## config.mk

```make
export PLATFORM = asap7
export DESIGN_NAME = nn_sequencer_flat
export DESIGN_NICKNAME = d
export VERILOG_FILES = /design/src/rtl/nn_sequencer_pkg.sv /design/src/rtl/nn_sequencer_if.sv /design/src/rtl/nn_sequencer_decode.sv /design/src/rtl/nn_sequencer.sv /design/src/flat_wrapper.sv
export SDC_FILE = /design/constraint.sdc
export NUM_CORES = 1
export LEC_CHECK = 0
export BUFFER_PORTS_ARGS = -buffer_cell BUFx2_ASAP7_75t_R
export CAP_MARGIN = 10
export CORE_MARGIN = 1
export CORE_UTILIZATION = 45
export CORNER = WC
export DETAILED_ROUTE_END_ITERATION = 10
export MAX_ROUTING_LAYER = M5
export PLACE_DENSITY = 0.75
export SLEW_MARGIN = 25
export SYNTH_ARGS = -nofsm -noshare
export SYNTH_HDL_FRONTEND = slang
export SYNTH_SLANG_ARGS = --single-unit
export TNS_END_PERCENT = 20
```

## constraint.sdc

```tcl
# times in ps, capacitances in fF
create_clock -name clk -period 510 [get_ports clk]
set_input_delay 25.5 -clock clk [delete_from_list [all_inputs] [get_ports clk]]
set_output_delay 25.5 -clock clk [all_outputs]
set_load 0.5 [all_outputs]
```

## src/rtl/nn_sequencer_pkg.sv

```systemverilog
// Shared definitions for the NeuralNetwork program sequencer: opcodes, the
// instruction word layout, FSM states and the address-bump helper.
package nn_sequencer_pkg;

  localparam int PC_W   = 10;
  localparam int ADDR_W = 16;
  localparam int RPT_W  = 8;
  localparam int SEQ_IW = 4 + 3 * ADDR_W + RPT_W + 4;

  // Bit positions inside the used-field mask produced by the decoder
  localparam int USE_XY_RD = 0;
  localparam int USE_XY_WR = 1;
  localparam int USE_W_RD  = 2;
  localparam int USE_W_WR  = 3;
  localparam int USE_MAC   = 4;

  typedef enum logic [3:0] {
    INST_NOP        = 4'h0,
    INST_MATMUL     = 4'h1,
    INST_ACCMOV     = 4'h2,
    INST_LOADMAC    = 4'h3,
    INST_MATMULT    = 4'h4,
    INST_VECTTOMAT  = 4'h5,
    INST_WCONSTPROD = 4'h6,
    INST_WACC       = 4'h7,
    INST_HALT       = 4'h8
  } inst_t;

  typedef struct packed {
    logic [3:0]        op;
    logic [ADDR_W-1:0] a;
    logic [ADDR_W-1:0] b;
    logic [ADDR_W-1:0] c;
    logic [RPT_W-1:0]  rpt;
    logic              bypass;
    logic              mask;
    logic              loopback;
    logic              acc_op;
  } seq_word_t;

  typedef struct packed {
    logic [ADDR_W-1:0] xy_rd;
    logic [ADDR_W-1:0] xy_wr;
    logic [ADDR_W-1:0] w_rd;
    logic [ADDR_W-1:0] w_wr;
    logic [ADDR_W-1:0] mac;
  } seq_addr_t;

  localparam seq_addr_t ADDR_NONE = {(5 * ADDR_W){1'b0}};

  typedef enum logic [2:0] {IDLE, FETCH, LOAD, ISSUE, HALTED} seq_state_t;

  function automatic logic [ADDR_W-1:0] bump(input logic [ADDR_W-1:0] addr, input logic en);
    return addr + {{(ADDR_W - 1){1'b0}}, en};
  endfunction

endpackage

```

## src/rtl/nn_sequencer_if.sv

```systemverilog
// Program-memory and controller-issue bus between the sequencer (master)
// and the memory/controller side (slave).
interface nn_sequencer_if;

  logic                                 prog_rd_en;
  logic [nn_sequencer_pkg::PC_W-1:0]    prog_addr;
  logic [nn_sequencer_pkg::SEQ_IW-1:0]  prog_data;
  logic                                 stall;
  nn_sequencer_pkg::inst_t              instruction;
  logic                                 issue_valid;
  logic [nn_sequencer_pkg::ADDR_W-1:0]  xy_read_addr;
  logic [nn_sequencer_pkg::ADDR_W-1:0]  xy_write_addr;
  logic [nn_sequencer_pkg::ADDR_W-1:0]  w_read_addr;
  logic [nn_sequencer_pkg::ADDR_W-1:0]  w_write_addr;
  logic [nn_sequencer_pkg::ADDR_W-1:0]  mac_addr;
  logic                                 act_bypass;
  logic                                 act_mask;
  logic                                 xy_acc_loopback;
  logic                                 xy_acc_op;

  modport master (
    output prog_rd_en, prog_addr, instruction, issue_valid,
           xy_read_addr, xy_write_addr, w_read_addr, w_write_addr, mac_addr,
           act_bypass, act_mask, xy_acc_loopback, xy_acc_op,
    input  prog_data, stall
  );

  modport slave (
    input  prog_rd_en, prog_addr, instruction, issue_valid,
           xy_read_addr, xy_write_addr, w_read_addr, w_write_addr, mac_addr,
           act_bypass, act_mask, xy_acc_loopback, xy_acc_op,
    output prog_data, stall
  );

endinterface

```

## src/rtl/nn_sequencer_decode.sv

```systemverilog
// Combinational decode of a program word into controller address mapping,
// the set of fields that auto-increment on repeat, flags and legality.
module nn_sequencer_decode
  import nn_sequencer_pkg::*;
(
  input  seq_word_t        word,
  output inst_t            inst,
  output seq_addr_t        addr,
  output logic [4:0]       used,
  output logic [3:0]       flags,
  output logic [RPT_W-1:0] last_cnt,
  output logic             legal,
  output logic             is_halt
);

  // Opcode mapping table; unknown opcodes leave legal low.
  always_comb begin
    inst    = INST_NOP;
    addr    = ADDR_NONE;
    used    = 5'b00000;
    flags   = 4'b0000;
    legal   = 1'b1;
    is_halt = 1'b0;
    case (inst_t'(word.op))
      INST_NOP: begin
        inst = INST_NOP;
      end
      INST_MATMUL, INST_WCONSTPROD: begin
        inst       = inst_t'(word.op);
        addr.xy_rd = word.a;
        addr.w_rd  = word.b;
        used       = 5'b00101;
      end
      INST_ACCMOV: begin
        inst       = INST_ACCMOV;
        addr.xy_wr = word.a;
        used       = 5'b00010;
        flags      = {word.bypass, word.mask, word.loopback, word.acc_op};
      end
      INST_LOADMAC: begin
        inst       = INST_LOADMAC;
        addr.xy_rd = word.a;
        addr.mac   = word.b;
        used       = 5'b10001;
      end
      INST_MATMULT: begin
        inst       = INST_MATMULT;
        addr.w_rd  = word.a;
        addr.xy_rd = word.b;
        addr.xy_wr = word.c;
        used       = 5'b00111;
        flags      = {word.bypass, word.mask, word.loopback, word.acc_op};
      end
      INST_VECTTOMAT: begin
        inst       = INST_VECTTOMAT;
        addr.xy_rd = word.a;
        addr.w_wr  = word.b;
        used       = 5'b01001;
      end
      INST_WACC: begin
        inst      = INST_WACC;
        addr.w_rd = word.a;
        addr.w_wr = word.b;
        used      = 5'b01100;
      end
      INST_HALT: begin
        is_halt = 1'b1;
      end
      default: begin
        legal = 1'b0;
      end
    endcase
  end

  // NOP and rpt==0 both issue exactly once.
  always_comb begin
    if ((word.op == 4'h0) || (word.rpt == {RPT_W{1'b0}})) begin
      last_cnt = {RPT_W{1'b0}};
    end else begin
      last_cnt = word.rpt - {{(RPT_W - 1){1'b0}}, 1'b1};
    end
  end

endmodule

```

## src/rtl/nn_sequencer.sv

```systemverilog
// Program sequencer: fetches words from program memory, decodes them and
// issues them to the controller with optional repeat and stall handling.
module nn_sequencer
  import nn_sequencer_pkg::*;
(
  input  logic            clk,
  input  logic            reset,
  input  logic            start,
  input  logic [PC_W-1:0] pc_start,
  output logic            busy,
  output logic            halted,
  output logic            error,
  nn_sequencer_if.master  bus
);

  seq_state_t       state_r;
  logic [PC_W-1:0]  pc_r;
  logic [RPT_W-1:0] cnt_r;
  logic [RPT_W-1:0] last_r;
  logic [4:0]       used_r;
  logic             prog_rd_en_r;
  logic [PC_W-1:0]  prog_addr_r;
  logic             issue_valid_r;
  inst_t            inst_r;
  seq_addr_t        addr_r;
  logic [3:0]       flags_r;
  logic             busy_r;
  logic             halted_r;
  logic             error_r;

  seq_word_t        word_s;
  inst_t            dec_inst_s;
  seq_addr_t        dec_addr_s;
  logic [4:0]       dec_used_s;
  logic [3:0]       dec_flags_s;
  logic [RPT_W-1:0] dec_last_s;
  logic             dec_legal_s;
  logic             dec_halt_s;

  assign word_s = seq_word_t'(bus.prog_data);

  nn_sequencer_decode u_decode (
    .word     (word_s),
    .inst     (dec_inst_s),
    .addr     (dec_addr_s),
    .used     (dec_used_s),
    .flags    (dec_flags_s),
    .last_cnt (dec_last_s),
    .legal    (dec_legal_s),
    .is_halt  (dec_halt_s)
  );

  // Sequencer FSM; every bus output is a register so prog_data never reaches an output combinationally.
  always_ff @(posedge clk or negedge reset) begin
    if (!reset) begin
      state_r       <= IDLE;
      pc_r          <= {PC_W{1'b0}};
      cnt_r         <= {RPT_W{1'b0}};
      last_r        <= {RPT_W{1'b0}};
      used_r        <= 5'b00000;
      prog_rd_en_r  <= 1'b0;
      prog_addr_r   <= {PC_W{1'b0}};
      issue_valid_r <= 1'b0;
      inst_r        <= INST_NOP;
      addr_r        <= ADDR_NONE;
      flags_r       <= 4'b0000;
      busy_r        <= 1'b0;
      halted_r      <= 1'b0;
      error_r       <= 1'b0;
    end else begin
      case (state_r)
        IDLE, HALTED: begin
          if (start) begin
            state_r      <= FETCH;
            pc_r         <= pc_start;
            prog_addr_r  <= pc_start;
            prog_rd_en_r <= 1'b1;
            error_r      <= 1'b0;
            busy_r       <= 1'b1;
            halted_r     <= 1'b0;
          end
        end
        FETCH: begin
          prog_rd_en_r <= 1'b0;
          state_r      <= LOAD;
        end
        LOAD: begin
          cnt_r  <= {RPT_W{1'b0}};
          last_r <= dec_last_s;
          used_r <= dec_used_s;
          if (!dec_legal_s || dec_halt_s) begin
            error_r  <= !dec_legal_s;
            state_r  <= HALTED;
            halted_r <= 1'b1;
            busy_r   <= 1'b0;
          end else begin
            state_r       <= ISSUE;
            issue_valid_r <= 1'b1;
            inst_r        <= dec_inst_s;
            addr_r        <= dec_addr_s;
            flags_r       <= dec_flags_s;
          end
        end
        ISSUE: begin
          // A stalled cycle leaves every issue register untouched.
          if (!bus.stall) begin
            if (cnt_r == last_r) begin
              pc_r          <= pc_r + {{(PC_W - 1){1'b0}}, 1'b1};
              prog_addr_r   <= pc_r + {{(PC_W - 1){1'b0}}, 1'b1};
              prog_rd_en_r  <= 1'b1;
              state_r       <= FETCH;
              issue_valid_r <= 1'b0;
              inst_r        <= INST_NOP;
              addr_r        <= ADDR_NONE;
              flags_r       <= 4'b0000;
            end else begin
              cnt_r        <= cnt_r + {{(RPT_W - 1){1'b0}}, 1'b1};
              addr_r.xy_rd <= bump(addr_r.xy_rd, used_r[USE_XY_RD]);
              addr_r.xy_wr <= bump(addr_r.xy_wr, used_r[USE_XY_WR]);
              addr_r.w_rd  <= bump(addr_r.w_rd,  used_r[USE_W_RD]);
              addr_r.w_wr  <= bump(addr_r.w_wr,  used_r[USE_W_WR]);
              addr_r.mac   <= bump(addr_r.mac,   used_r[USE_MAC]);
            end
          end
        end
        default: begin
          state_r       <= IDLE;
          prog_rd_en_r  <= 1'b0;
          issue_valid_r <= 1'b0;
          inst_r        <= INST_NOP;
          addr_r        <= ADDR_NONE;
          flags_r       <= 4'b0000;
          busy_r        <= 1'b0;
          halted_r      <= 1'b0;
        end
      endcase
    end
  end

  assign bus.prog_rd_en      = prog_rd_en_r;
  assign bus.prog_addr       = prog_addr_r;
  assign bus.issue_valid     = issue_valid_r;
  assign bus.instruction     = inst_r;
  assign bus.xy_read_addr    = addr_r.xy_rd;
  assign bus.xy_write_addr   = addr_r.xy_wr;
  assign bus.w_read_addr     = addr_r.w_rd;
  assign bus.w_write_addr    = addr_r.w_wr;
  assign bus.mac_addr        = addr_r.mac;
  assign bus.act_bypass      = flags_r[3];
  assign bus.act_mask        = flags_r[2];
  assign bus.xy_acc_loopback = flags_r[1];
  assign bus.xy_acc_op       = flags_r[0];
  assign busy                = busy_r;
  assign halted              = halted_r;
  assign error               = error_r;

endmodule

```

## src/flat_wrapper.sv

```systemverilog
// flat-port wrapper written by rule: the top's interface ports become plain ports
module nn_sequencer_flat import nn_sequencer_pkg::*;
  (clk, reset, start, pc_start, busy, halted, error, bus_prog_rd_en, bus_prog_addr, bus_instruction, bus_issue_valid, bus_xy_read_addr, bus_xy_write_addr, bus_w_read_addr, bus_w_write_addr, bus_mac_addr, bus_act_bypass, bus_act_mask, bus_xy_acc_loopback, bus_xy_acc_op, bus_prog_data, bus_stall);
  nn_sequencer_if bus_i ();
  input  logic clk;
  input  logic reset;
  input  logic start;
  input  logic [PC_W-1:0] pc_start;
  output logic busy;
  output logic halted;
  output logic error;
  output wire logic [$bits(bus_i.prog_rd_en)-1:0] bus_prog_rd_en;
  output wire logic [$bits(bus_i.prog_addr)-1:0] bus_prog_addr;
  output wire logic [$bits(bus_i.instruction)-1:0] bus_instruction;
  output wire logic [$bits(bus_i.issue_valid)-1:0] bus_issue_valid;
  output wire logic [$bits(bus_i.xy_read_addr)-1:0] bus_xy_read_addr;
  output wire logic [$bits(bus_i.xy_write_addr)-1:0] bus_xy_write_addr;
  output wire logic [$bits(bus_i.w_read_addr)-1:0] bus_w_read_addr;
  output wire logic [$bits(bus_i.w_write_addr)-1:0] bus_w_write_addr;
  output wire logic [$bits(bus_i.mac_addr)-1:0] bus_mac_addr;
  output wire logic [$bits(bus_i.act_bypass)-1:0] bus_act_bypass;
  output wire logic [$bits(bus_i.act_mask)-1:0] bus_act_mask;
  output wire logic [$bits(bus_i.xy_acc_loopback)-1:0] bus_xy_acc_loopback;
  output wire logic [$bits(bus_i.xy_acc_op)-1:0] bus_xy_acc_op;
  input wire logic [$bits(bus_i.prog_data)-1:0] bus_prog_data;
  input wire logic [$bits(bus_i.stall)-1:0] bus_stall;
  assign bus_prog_rd_en = bus_i.prog_rd_en;
  assign bus_prog_addr = bus_i.prog_addr;
  assign bus_instruction = bus_i.instruction;
  assign bus_issue_valid = bus_i.issue_valid;
  assign bus_xy_read_addr = bus_i.xy_read_addr;
  assign bus_xy_write_addr = bus_i.xy_write_addr;
  assign bus_w_read_addr = bus_i.w_read_addr;
  assign bus_w_write_addr = bus_i.w_write_addr;
  assign bus_mac_addr = bus_i.mac_addr;
  assign bus_act_bypass = bus_i.act_bypass;
  assign bus_act_mask = bus_i.act_mask;
  assign bus_xy_acc_loopback = bus_i.xy_acc_loopback;
  assign bus_xy_acc_op = bus_i.xy_acc_op;
  assign bus_i.prog_data = bus_prog_data;
  assign bus_i.stall = bus_stall;
  nn_sequencer u_core (.clk(clk), .reset(reset), .start(start), .pc_start(pc_start), .busy(busy), .halted(halted), .error(error), .bus(bus_i));
endmodule
```

==> metrics.cfg, run 1 <==
[sta]
worstMarginPinSlew_ps=168
period_needed_ps=502
tns_ps=0
period_share_pct=98.4
relSlewSlack_pct=47.5
final-hold-violation-count=0
fin_skew_ps=8.71
setup_viol=0
finalMaxSlewViolations=0
rsz0062_at_grt=true
fmax_mhz=1990

[die]
dieWidth_um=18.4
io_pins=181
row_count=60
die_y_um=18.4
initial_core_util_pct=45.8
core_area_um2=265
die_area_um2=340

[worst_setup_path]
critPathMaxFanout=9
end_kind=register
cp-start-kind=register
crit_type=register to register
cp.required_ps=601
worstPathArrival_ps=592

[drt]
avgRoutedWirePerCell_um=2.31
drt_pass1_iterations=4
drc=0
finalWirelength_um=3510
vias=11400
drtIter0Drc=262
detail-route-antenna-nets=0
vias_per_cell=7.52

[outcome]
status=completed

[cells_and_area]
fin_nets=1463
fin_area_um2=160
layout-drive-gt1-share_pct=38.6
area_growth_pct=31.8
fin_util_pct=60.4
antennaDiodeCount=0

[global_route]
grt_use_total_pct=15.9
first_global_vias=10400
grt_pass1_wl_um=5370
grt_overflow_total=0
grt_max_degree=48

[pwr]
p_total_mw=1.17
p_leak_nw=1730
p_per_area_nw_per_um2=7300
ir_worst_vdd_uv=3210

[yosys]
yosys.area.top_type=DFFASRHQNx1
synth-seq-cells=126
postSynthAreaPerCell_um2=0.133
synth_warnings=1
seq_area_frac_synth_pct=39.3
postSynthCellCount=916
ys_types=33
yosys-top-cells-area=DFFASRHQNx1 39%, AO22x1 10%, AO21x1 6.3%, AO32x1 5.9%, INVx1 5.4%
synth_top_area_share_pct=39.3
syn_area_um2=121

[cts]
cts_sinks=126
clk_pin_slew_ps=24
tritoncts=done
cts-root-buf=BUFx4
postCtsSetupRepairBufs=0
cts_buffer_depth=2
numCtsBuffers=17
h-tree-depth=4
clock_latency_ps=125

[placement]
port_buffers=179
postPlaceCellArea_um2=144
dp_hpwl_um=2480
gp_congestion=0.672

[job]
drv_cap=0

[min_path]
hp-class=primary input to register

-- Yosys cell counts --
cell / count
INVx1: 150
DFFASRHQNx1: 126
AO22x1: 93
AO21x1: 88
AO32x1: 61
BUFx2: 60
OR3x1: 42
OA21x2: 38
NOR2x1: 33
OAI21x1: 30
AND2x2: 25
OR2x2: 20
OR4x1: 16
NAND2x1: 15
AND3x1: 14
AND4x1: 14
AOI21x1: 13
OA211x2: 13
AO221x1: 12
OR5x1: 10
XNOR2x2: 9
OAI22x1: 8
AOI22x1: 6
BUFx3: 4
OA22x2: 4
XOR2x2: 4
AO211x2: 2
AO31x2: 1
AOI221x1: 1
BUFx4f: 1
NOR3x1: 1
TIEHIx1: 1
TIELOx1: 1
-- state kept, by name (all words and copies together) (netlist names) --
name / flops
u_core.bus.mac_addr: 16
u_core.bus.w_read_addr: 16
u_core.bus.w_write_addr: 16
u_core.bus.xy_read_addr: 16
u_core.bus.xy_write_addr: 16
u_core.pc_r: 10
u_core.cnt_r: 8
u_core.last_r: 8
u_core.used_r: 5
u_core.flags_r: 4
u_core.bus.instruction: 3
u_core.state_r: 3
u_core.bus.issue_valid: 1
u_core.bus.prog_rd_en: 1
u_core.busy: 1
u_core.error: 1
u_core.halted: 1
-- kinds of logic (layout without fill, tap and decap cells) --
family          after synthesis  in the layout  share of synthesized area (%)
compound gates              370            370                           35.2
buf+inv                     215            572                           9.39
simple gates                190            190                           14.3
flops                       126            126                           39.3
xor+xnor                     13             13                           1.72
other cells                   2            127                         0.0720
-- stage by stage --
step	instances	setup slack, ps	hold WS (ps)
final	1518	8.05	0.237
after global routing	1518	-5.28	0.278
after CTS	1513	3.07	0.633
after detailed placement	1337	20.5	53.9
after global placement	1337	26.1	53.0
after floorplan	1041	1.44	-2.75
-- worst max-delay path, cell delays in order (launching register included) --
cell	delay, ps
DFFASRHQNx1	114
XNOR2x2	53
AND4x1	60
AO21x2	51
BUFx3	49
AND4x1	51
AO21x1	25
AO221x1	36
BUFx2	27
-- cell type report --
cell class,instances,area [um2]
inverters,150,6.56
multi-input cells,573,62.3
tie cells,127,5.55
clock buffers,25,4.58
well taps,120,3.50
clock inverters,7,0.583
fillers,1408,105
flip-flops and latches,126,47.8
repair buffers,390,29.2
-- power by group --
group | switching [mW] | internal [mW]
clock network | 0.0968 | 0.148
logic | 0.323 | 0.290
registers | 0.0515 | 0.257
total | 0.471 | 0.695
-- cells in the final DEF (no fill, tap or decap), drive strengths merged, types with 14 or more instances in the layout --
cell type,n
AO22,93
OA21,38
AND3,14
AO21,88
NAND2,15
TIEHI,126
DFFASRHQN,126
OR3,42
AO32,61
OAI21,30
NOR2,33
BUF,415
INV,157
AND2,25
OR2,20
OR4,16
AND4,14
-- per-layer routing --
layer  wire, um  vias up  GRT usage [%]
M3         1750      982           25.3
M2         1160     6135           27.7
M5          147        0           3.49
M7            0        -              -
M1            -     4145              -
M4          449      156           3.21
M6            0        0              -
-- worst paths after layout --
| kind | startpoint | endpoint | slack (ps) | cells after the start |
|---|---|---|---|---|
| setup / recovery | u_core.cnt_r[5] | u_core.pc_r[9] | 8 | 8 |
| hold / removal | bus_prog_data[37] | u_core.bus.mac_addr[9] | 0.2 | 4 |
| setup reg to reg | u_core.cnt_r[5] | u_core.pc_r[9] | 8 | 8 |
| hold reg to reg | u_core.last_r[5] | u_core.last_r[5] | 87 | 1 |
| max in group asynchronous | reset | u_core.bus.xy_write_addr[8] | 431 | 5 |
| min in group asynchronous | reset | u_core.last_r[0] | 4 | 5 |
-- timing repair --
item	in CTS	in global routing
hold buffers	144	5
endpoints found under the setup margin	0	9
hold endpoints to repair	150	6
No activity file was read; power rests on OpenSTA's default activity.
==> inputs of run 2 (changes only) <==
--- a/config.mk
+++ b/config.mk
@@ -7,6 +7,7 @@
 export LEC_CHECK = 0
 export BUFFER_PORTS_ARGS = -buffer_cell BUFx2_ASAP7_75t_R
 export CAP_MARGIN = 10
+export CORE_ASPECT_RATIO = 1.5
 export CORE_MARGIN = 1
 export CORE_UTILIZATION = 45
 export CORNER = WC
==> run 2 against run 1 <==
Against the previous run: power decreased by 0.25%; clock skew decreased by 0.48 ps; combinational power increased by 2%; die area increased by 0.40%; count of clock-buffer cells in the layout decreased by 5; non-clock buffer count increased by 9; hold slack improved by 4.3 ps; via count increased by 1.8%; sequential cell count unchanged; largest power group unchanged.
==> metrics.cfg, run 2 (same netlist as run 1, synthesis figures left out) <==
[cells_and_area]
antennaDiodeCount=0  ; unchanged
area_growth_pct=33.1
fin_nets=1472  ; +0.62%
layout-drive-gt1-share_pct=38.9  ; +0.32 points
layout_common_cells=381 x BUFx2, 150 x INVx1, 126 x DFFASRHQNx1, 126 x TIEHIx1, 93 x AO22x1
final_cells=1555  ; +2.4%
final_common_cell=BUFx2

[global_route]
grt_use_total_pct=16.9  ; +1.0 points
grt_pass1_wl_um=5620  ; +4.7%
first_global_vias=10700  ; +3.1%
grt_max_degree=44  ; -8.3%
grt_overflow_total=0  ; unchanged

[pwr]
power_frac_seq_pct=26.3  ; -0.2 points
netSwitchingFraction_pct=41.4  ; +1.1 points
p_leak_nw=1740  ; +0.80%
combinationalPowerShare_pct=53.6  ; +1.0 points
p_sw_uw=483  ; +2.4%
p_clk_share_pct=20.1  ; -0.9 points
p_per_area_nw_per_um2=7210  ; -1.3%
p_int_uw=681  ; -2.1%
ir_worst_vdd_uv=3670  ; +14%
p_total_mw=1.17  ; -0.25%

[worst_setup_path]
worst_r2r_path_depth=7  ; -1
critPathMaxFanout=4  ; -5
rrSetupSlack_ps=4  ; -4 ps
end_kind=register
crit_slowest_cell=DFFASRHQNx1
worstPathArrival_ps=601  ; +8 ps
rr_startpoint=u_core.bus.xy_read_addr[1]
cp.required_ps=604  ; +4 ps
cp-start-kind=register
r2r-end=u_core.bus.xy_read_addr[15]
critical-path-max-stage-delay_ps=111  ; -3 ps
cp_cell_sequence=OR5x1 > OR5x1 > OR3x1 > OR2x2 > AO21x1 > AOI22x1 > BUFx2
crit_type=register to register
cp_common_cell=OR5x1

[cts]
cts-root-buf=BUFx4
tritoncts=done
clk_pin_slew_ps=23  ; about the same
clock_latency_ps=126  ; about the same
h-tree-depth=4  ; unchanged
numCtsBuffers=17  ; unchanged
cts_sinks=126  ; unchanged
cts_buffer_depth=2  ; unchanged

[die]
die_y_um=22.1  ; +20%
die_area_um2=341  ; +0.40%
row_count=74  ; +23%
io_pins=181  ; unchanged
initial_core_util_pct=45.6  ; -0.25 points
core_area_um2=266  ; +0.54%
dieWidth_um=15.4  ; -16%

[min_path]
hold_path_depth=4  ; unchanged
min_to=u_core.last_r[1]
hp-start=bus_prog_data[11]
hp-class=primary input to register

[drt]
drtIter0Drc=329  ; +26%
detail-route-antenna-nets=0  ; unchanged
vias_per_cell=7.48  ; -0.62%
drt_pass1_iterations=4  ; unchanged
drc=0  ; unchanged
finalWirelength_um=3730  ; +6.4%
vias=11600  ; +1.8%
avgRoutedWirePerCell_um=2.40  ; +3.9%

[placement]
dp_hpwl_um=2650  ; +6.6%
dp_cells=1371  ; +2.5%
gp_congestion=0.641  ; -4.6%
port_buffers=179  ; unchanged

[sta]
fmax_mhz=1980  ; -0.86%
rsz0062_at_grt=false
fin_skew_ps=8.23  ; -0.481 ps
period_needed_ps=506  ; +4.35 ps
finalMaxSlewViolations=0  ; unchanged
worstMarginPinSlew_ps=167  ; -0.909 ps
period_share_pct=99.3  ; +0.85 points
relSlewSlack_pct=47.8  ; +0.28 points
final-hold-violation-count=0  ; unchanged
tns_ps=0  ; unchanged
setup_viol=0  ; unchanged

[outcome]
status=completed

[job]
drv_cap=0  ; unchanged

## run 2: area by class of cell
class                           instances  area [um2]
Clock inverter                         12        1.05
Inverter                              150        6.56
Clock buffer                           20        3.82
Tie cell                              127        5.55
Multi-Input combinational cell        573        62.2
Tap cell                              148        4.32
Sequential cell                       126        47.8
Timing Repair Buffer                  399        30.4
Fill cell                            1375         105
## run 2: how the worst max path moves through the flow
| stage | startpoint | end | slack (ps) | cells after the start |
|---|---|---|---|---|
| 2_1_floorplan | u_core.used_r[3] | u_core.bus.w_write_addr[10] | 1 | 7 |
| 3_3_place_gp | u_core.state_r[1] | u_core.bus.xy_write_addr[12] | 33 | 7 |
| 3_5_place_dp | u_core.state_r[0] | u_core.bus.instruction[2] | 26 | 6 |
| 4_1_cts | u_core.bus.xy_read_addr[1] | u_core.bus.xy_read_addr[15] | 11 | 7 |
| 5_1_grt | u_core.bus.xy_read_addr[1] | u_core.bus.xy_read_addr[15] | 0.1 | 7 |
| 6_report | u_core.bus.xy_read_addr[1] | u_core.bus.xy_read_addr[15] | 4 | 7 |
## run 2: routing by layer
metal / wire (um) / global-route usage (%)
M7: 0 / -
M6: 0 / -
M5: 141 / 3.48
M4: 457 / 3.69
M3: 2000 / 29.3
M2: 1130 / 26.4
## run 2: critical path, delay by kind of cell (launching register included)
family                 cells  cell delay (ps)
flip-flops                 1              111
AND/OR/NAND/NOR            4              271
buffers and inverters      1               32
AO/OA/AOI/OAI              2               60
## run 2: per-stage QoR
stage | setup slack [ps] | hold slack [ps] | util, % | instance area [um2]
6_report | 3.70 | 4.52 | 60.7 | 162
5_1_grt | 0.143 | 0.424 | 60.7 | 162
4_1_cts | 11.4 | 0.00534 | 60.5 | 161
3_5_place_dp | 26.3 | 26.7 | 54.7 | 146
3_3_place_gp | 32.5 | 55.3 | 54.4 | 145
2_1_floorplan | 1.44 | -2.75 | - | 127
## run 2: power groups by stage
stage,clock network (mW),registers [mW],logic (mW)
2_1_floorplan,0,0.310,0.437
3_3_place_gp,0,0.309,0.579
3_5_place_dp,0,0.310,0.585
4_1_cts,0.234,0.306,0.612
5_1_grt,0.243,0.309,0.651
6_report,0.235,0.307,0.624
## run 2: what timing repair did
action | CTS | global route
endpoints found under the setup margin | 0 | 6
hold buffers | 146 | 3
setup buffers | 0 | 3
endpoints found under the hold margin | 197 | 3
resized for setup | 0 | 2
==> inputs of run 3 (changes only) <==
--- a/config.mk
+++ b/config.mk
@@ -13,7 +13,7 @@
 export CORNER = WC
 export DETAILED_ROUTE_END_ITERATION = 10
 export MAX_ROUTING_LAYER = M5
-export PLACE_DENSITY = 0.75
+export PLACE_DENSITY = 0.72
 export SLEW_MARGIN = 25
 export SYNTH_ARGS = -nofsm -noshare
 export SYNTH_HDL_FRONTEND = slang
==> constraint.sdc (replaced) <==
# times in ps, capacitances in fF
create_clock -name clk -period 550 [get_ports clk]
set_input_delay 165 -clock clk [delete_from_list [all_inputs] [get_ports clk]]
set_output_delay 165 -clock clk [all_outputs]
set_load 0.5 [all_outputs]
==> run 3 against run 2 <==
Against the previous run: sequential cell count did not move; clock power is 4% lower; register-to-register slack gained 23 ps; fmax is 3.3% lower; first-iteration DRC count down 16%; worst setup slack gained 23 ps; global-route usage is 1.2 points lower; hold slack gained 59 ps; die area is the same; critical path type unchanged.
==> metrics.cfg, run 3 (same netlist as run 1, synthesis figures left out) <==
[cts]
h-tree-depth=4  ; unchanged
cts-root-buf=BUFx4
cts_resized=0  ; unchanged
hold_buffers=0  ; -100%
clock_latency_ps=126  ; about the same
numCtsBuffers=17  ; unchanged
cts_buffer_depth=2  ; unchanged
postCtsSetupRepairBufs=0  ; unchanged
cts_sinks=126  ; unchanged
tritoncts=done
clk_pin_slew_ps=21  ; -2 ps

[cells_and_area]
ff_latch_area_um2=47.8  ; unchanged
num-fill-cells=1479  ; +7.6%
multi_input_area_um2=62.2  ; unchanged
layout-drive-gt1-share_pct=30.2  ; -8.8 points
fin_nets=1297  ; -12%
final_common_cell=BUFx2
final_cells=1378  ; -11%
antennaDiodeCount=0  ; unchanged
fin_area_um2=149  ; -8.1%
area_growth_pct=22.3
layout_common_cells=210 x BUFx2, 150 x INVx1, 126 x DFFASRHQNx1, 126 x TIEHIx1, 93 x AO22x1

[worst_setup_path]
crit_cells=6  ; -1
critical-path-max-stage-delay_ps=134  ; +23 ps
cp.buffers_inverters=2  ; +1
cp_cell_sequence=INVx1 > OA21x2 > OAI22x1 > BUFx5 > AND4x1 > AO221x1
end_kind=register
cp.required_ps=640  ; +36 ps
cp-start-kind=register
critPathMaxFanout=28  ; +24
worst_r2r_path_depth=6  ; -1
cp_top_family=compound AO/OA/AOI/OAI gates
worstPathArrival_ps=614  ; +13 ps
crit_slowest_cell=DFFASRHQNx1
crit_type=register to register

[sta]
rsz0062_at_grt=false
period_share_pct=95.2  ; -4.1 points
holdWs_ps=63.4  ; +58.9 ps
setup_viol=0  ; unchanged
worstMarginPinSlew_ps=162  ; -5.24 ps
period_needed_ps=523  ; +17.0 ps
relSlewSlack_pct=49.4  ; +1.6 points
finalMaxSlewViolations=0  ; unchanged
tns_ps=0  ; unchanged
fmax_mhz=1910  ; -3.3%
final-hold-violation-count=0  ; unchanged
fin_skew_ps=7.73  ; -0.499 ps

[drt]
vias_per_cell=7.75  ; +3.7%
finalWirelength_um=3460  ; -7.2%
drt_pass1_iterations=4  ; unchanged
avgRoutedWirePerCell_um=2.51  ; +4.7%
detail-route-antenna-nets=0  ; unchanged
drtIter0Drc=277  ; -16%
vias=10700  ; -8.1%
drc=0  ; unchanged

[die]
dieWidth_um=15.4  ; unchanged
die_y_um=22.1  ; unchanged
initial_core_util_pct=45.6  ; unchanged
io_pins=181  ; unchanged
core_area_um2=266  ; unchanged
row_count=74  ; unchanged
die_area_um2=341  ; unchanged

[placement]
port_buffers=179  ; unchanged
gp_congestion=0.653  ; +1.8%
dp_hpwl_um=2600  ; -1.7%
dp_cells=1348  ; -1.7%
postPlaceCellArea_um2=143  ; -1.5%

[global_route]
grt_overflow_total=0  ; unchanged
m2_usage_pct=25.7  ; -0.70 points
grt_use_total_pct=15.7  ; -1.2 points
first_global_vias=9620  ; -10%
m3_usage_pct=26.3  ; -3.1 points
grt_busiest_layer=M3
grt_pass1_wl_um=5170  ; -8.1%
grt_max_degree=58  ; +32%
grt_use_m4_pct=3.76  ; +0.068 points

[pwr]
power_frac_seq_pct=27.7  ; +1.4 points
netSwitchingFraction_pct=40.2  ; -1.2 points
combinationalPowerShare_pct=50.7  ; -2.9 points
p_sw_uw=421  ; -13%
ir_worst_vdd_uv=3800  ; +3.5%
p_clk_share_pct=21.6  ; +1.5 points
p_leak_nw=1550  ; -11%
p_per_area_nw_per_um2=7050  ; -2.2%
p_int_uw=625  ; -8.3%

[min_path]
hp-class=primary input to async pin

[job]
drv_cap=0  ; unchanged

[outcome]
status=completed

run 3: final cells by class:
type                       instances  area share (%)
multi-input combinational        573            41.9
sequential                       126            32.1
timing repair buffer             224            11.5
inverter                         150            4.42
tie                              127            3.74
clock buffer                      27            3.27
tap                              148            2.90
clock inverter                     3           0.157
run 3: worst paths after layout:
path	start	to	slack, ps
worst min register to register	u_core.last_r[2]	u_core.last_r[2]	87
min in group clk	bus_prog_data[4]	u_core.last_r[0]	64
worst max-delay path	u_core.state_r[0]	u_core.bus.w_read_addr[11]	27
max in group asynchronous	reset	u_core.bus.w_read_addr[9]	333
worst min-delay path	reset	u_core.flags_r[2]	63
worst max register to register	u_core.state_r[0]	u_core.bus.w_read_addr[11]	27
run 3: stage by stage:
stage	power, mW	utilization, %	setup slack [ps]
floorplan	0.692	-	35.6
global placement	0.814	53.8	20.4
detailed placement	0.819	53.8	17.3
CTS	1.05	55.8	34.7
global route	1.08	55.8	10.2
finish	1.05	55.8	26.7
run 3: worst reg2reg max path, stage delays in order (launching register included):
cell	delay, ps
DFFASRHQNx1	134
INVx1	49
OA21x2	50
OAI22x1	69
BUFx5	91
AND4x1	66
AO221x1	31
run 3: routing by layer:
metal  vias to the layer above  routed length, um
M1                        3811                  -
M2                        5891               1140
M3                         870               1810
M4                         110                417
M5                           0                 97
M6                           0                  0
M7                           -                  0
run 3: power by group through the flow:
stage	Combinational (mW)	Clock [mW]	Sequential (mW)
floorplan	0.405	0	0.287
global placement	0.522	0	0.292
detailed placement	0.526	0	0.293
CTS	0.529	0.228	0.290
global route	0.556	0.235	0.294
finish	0.531	0.226	0.290
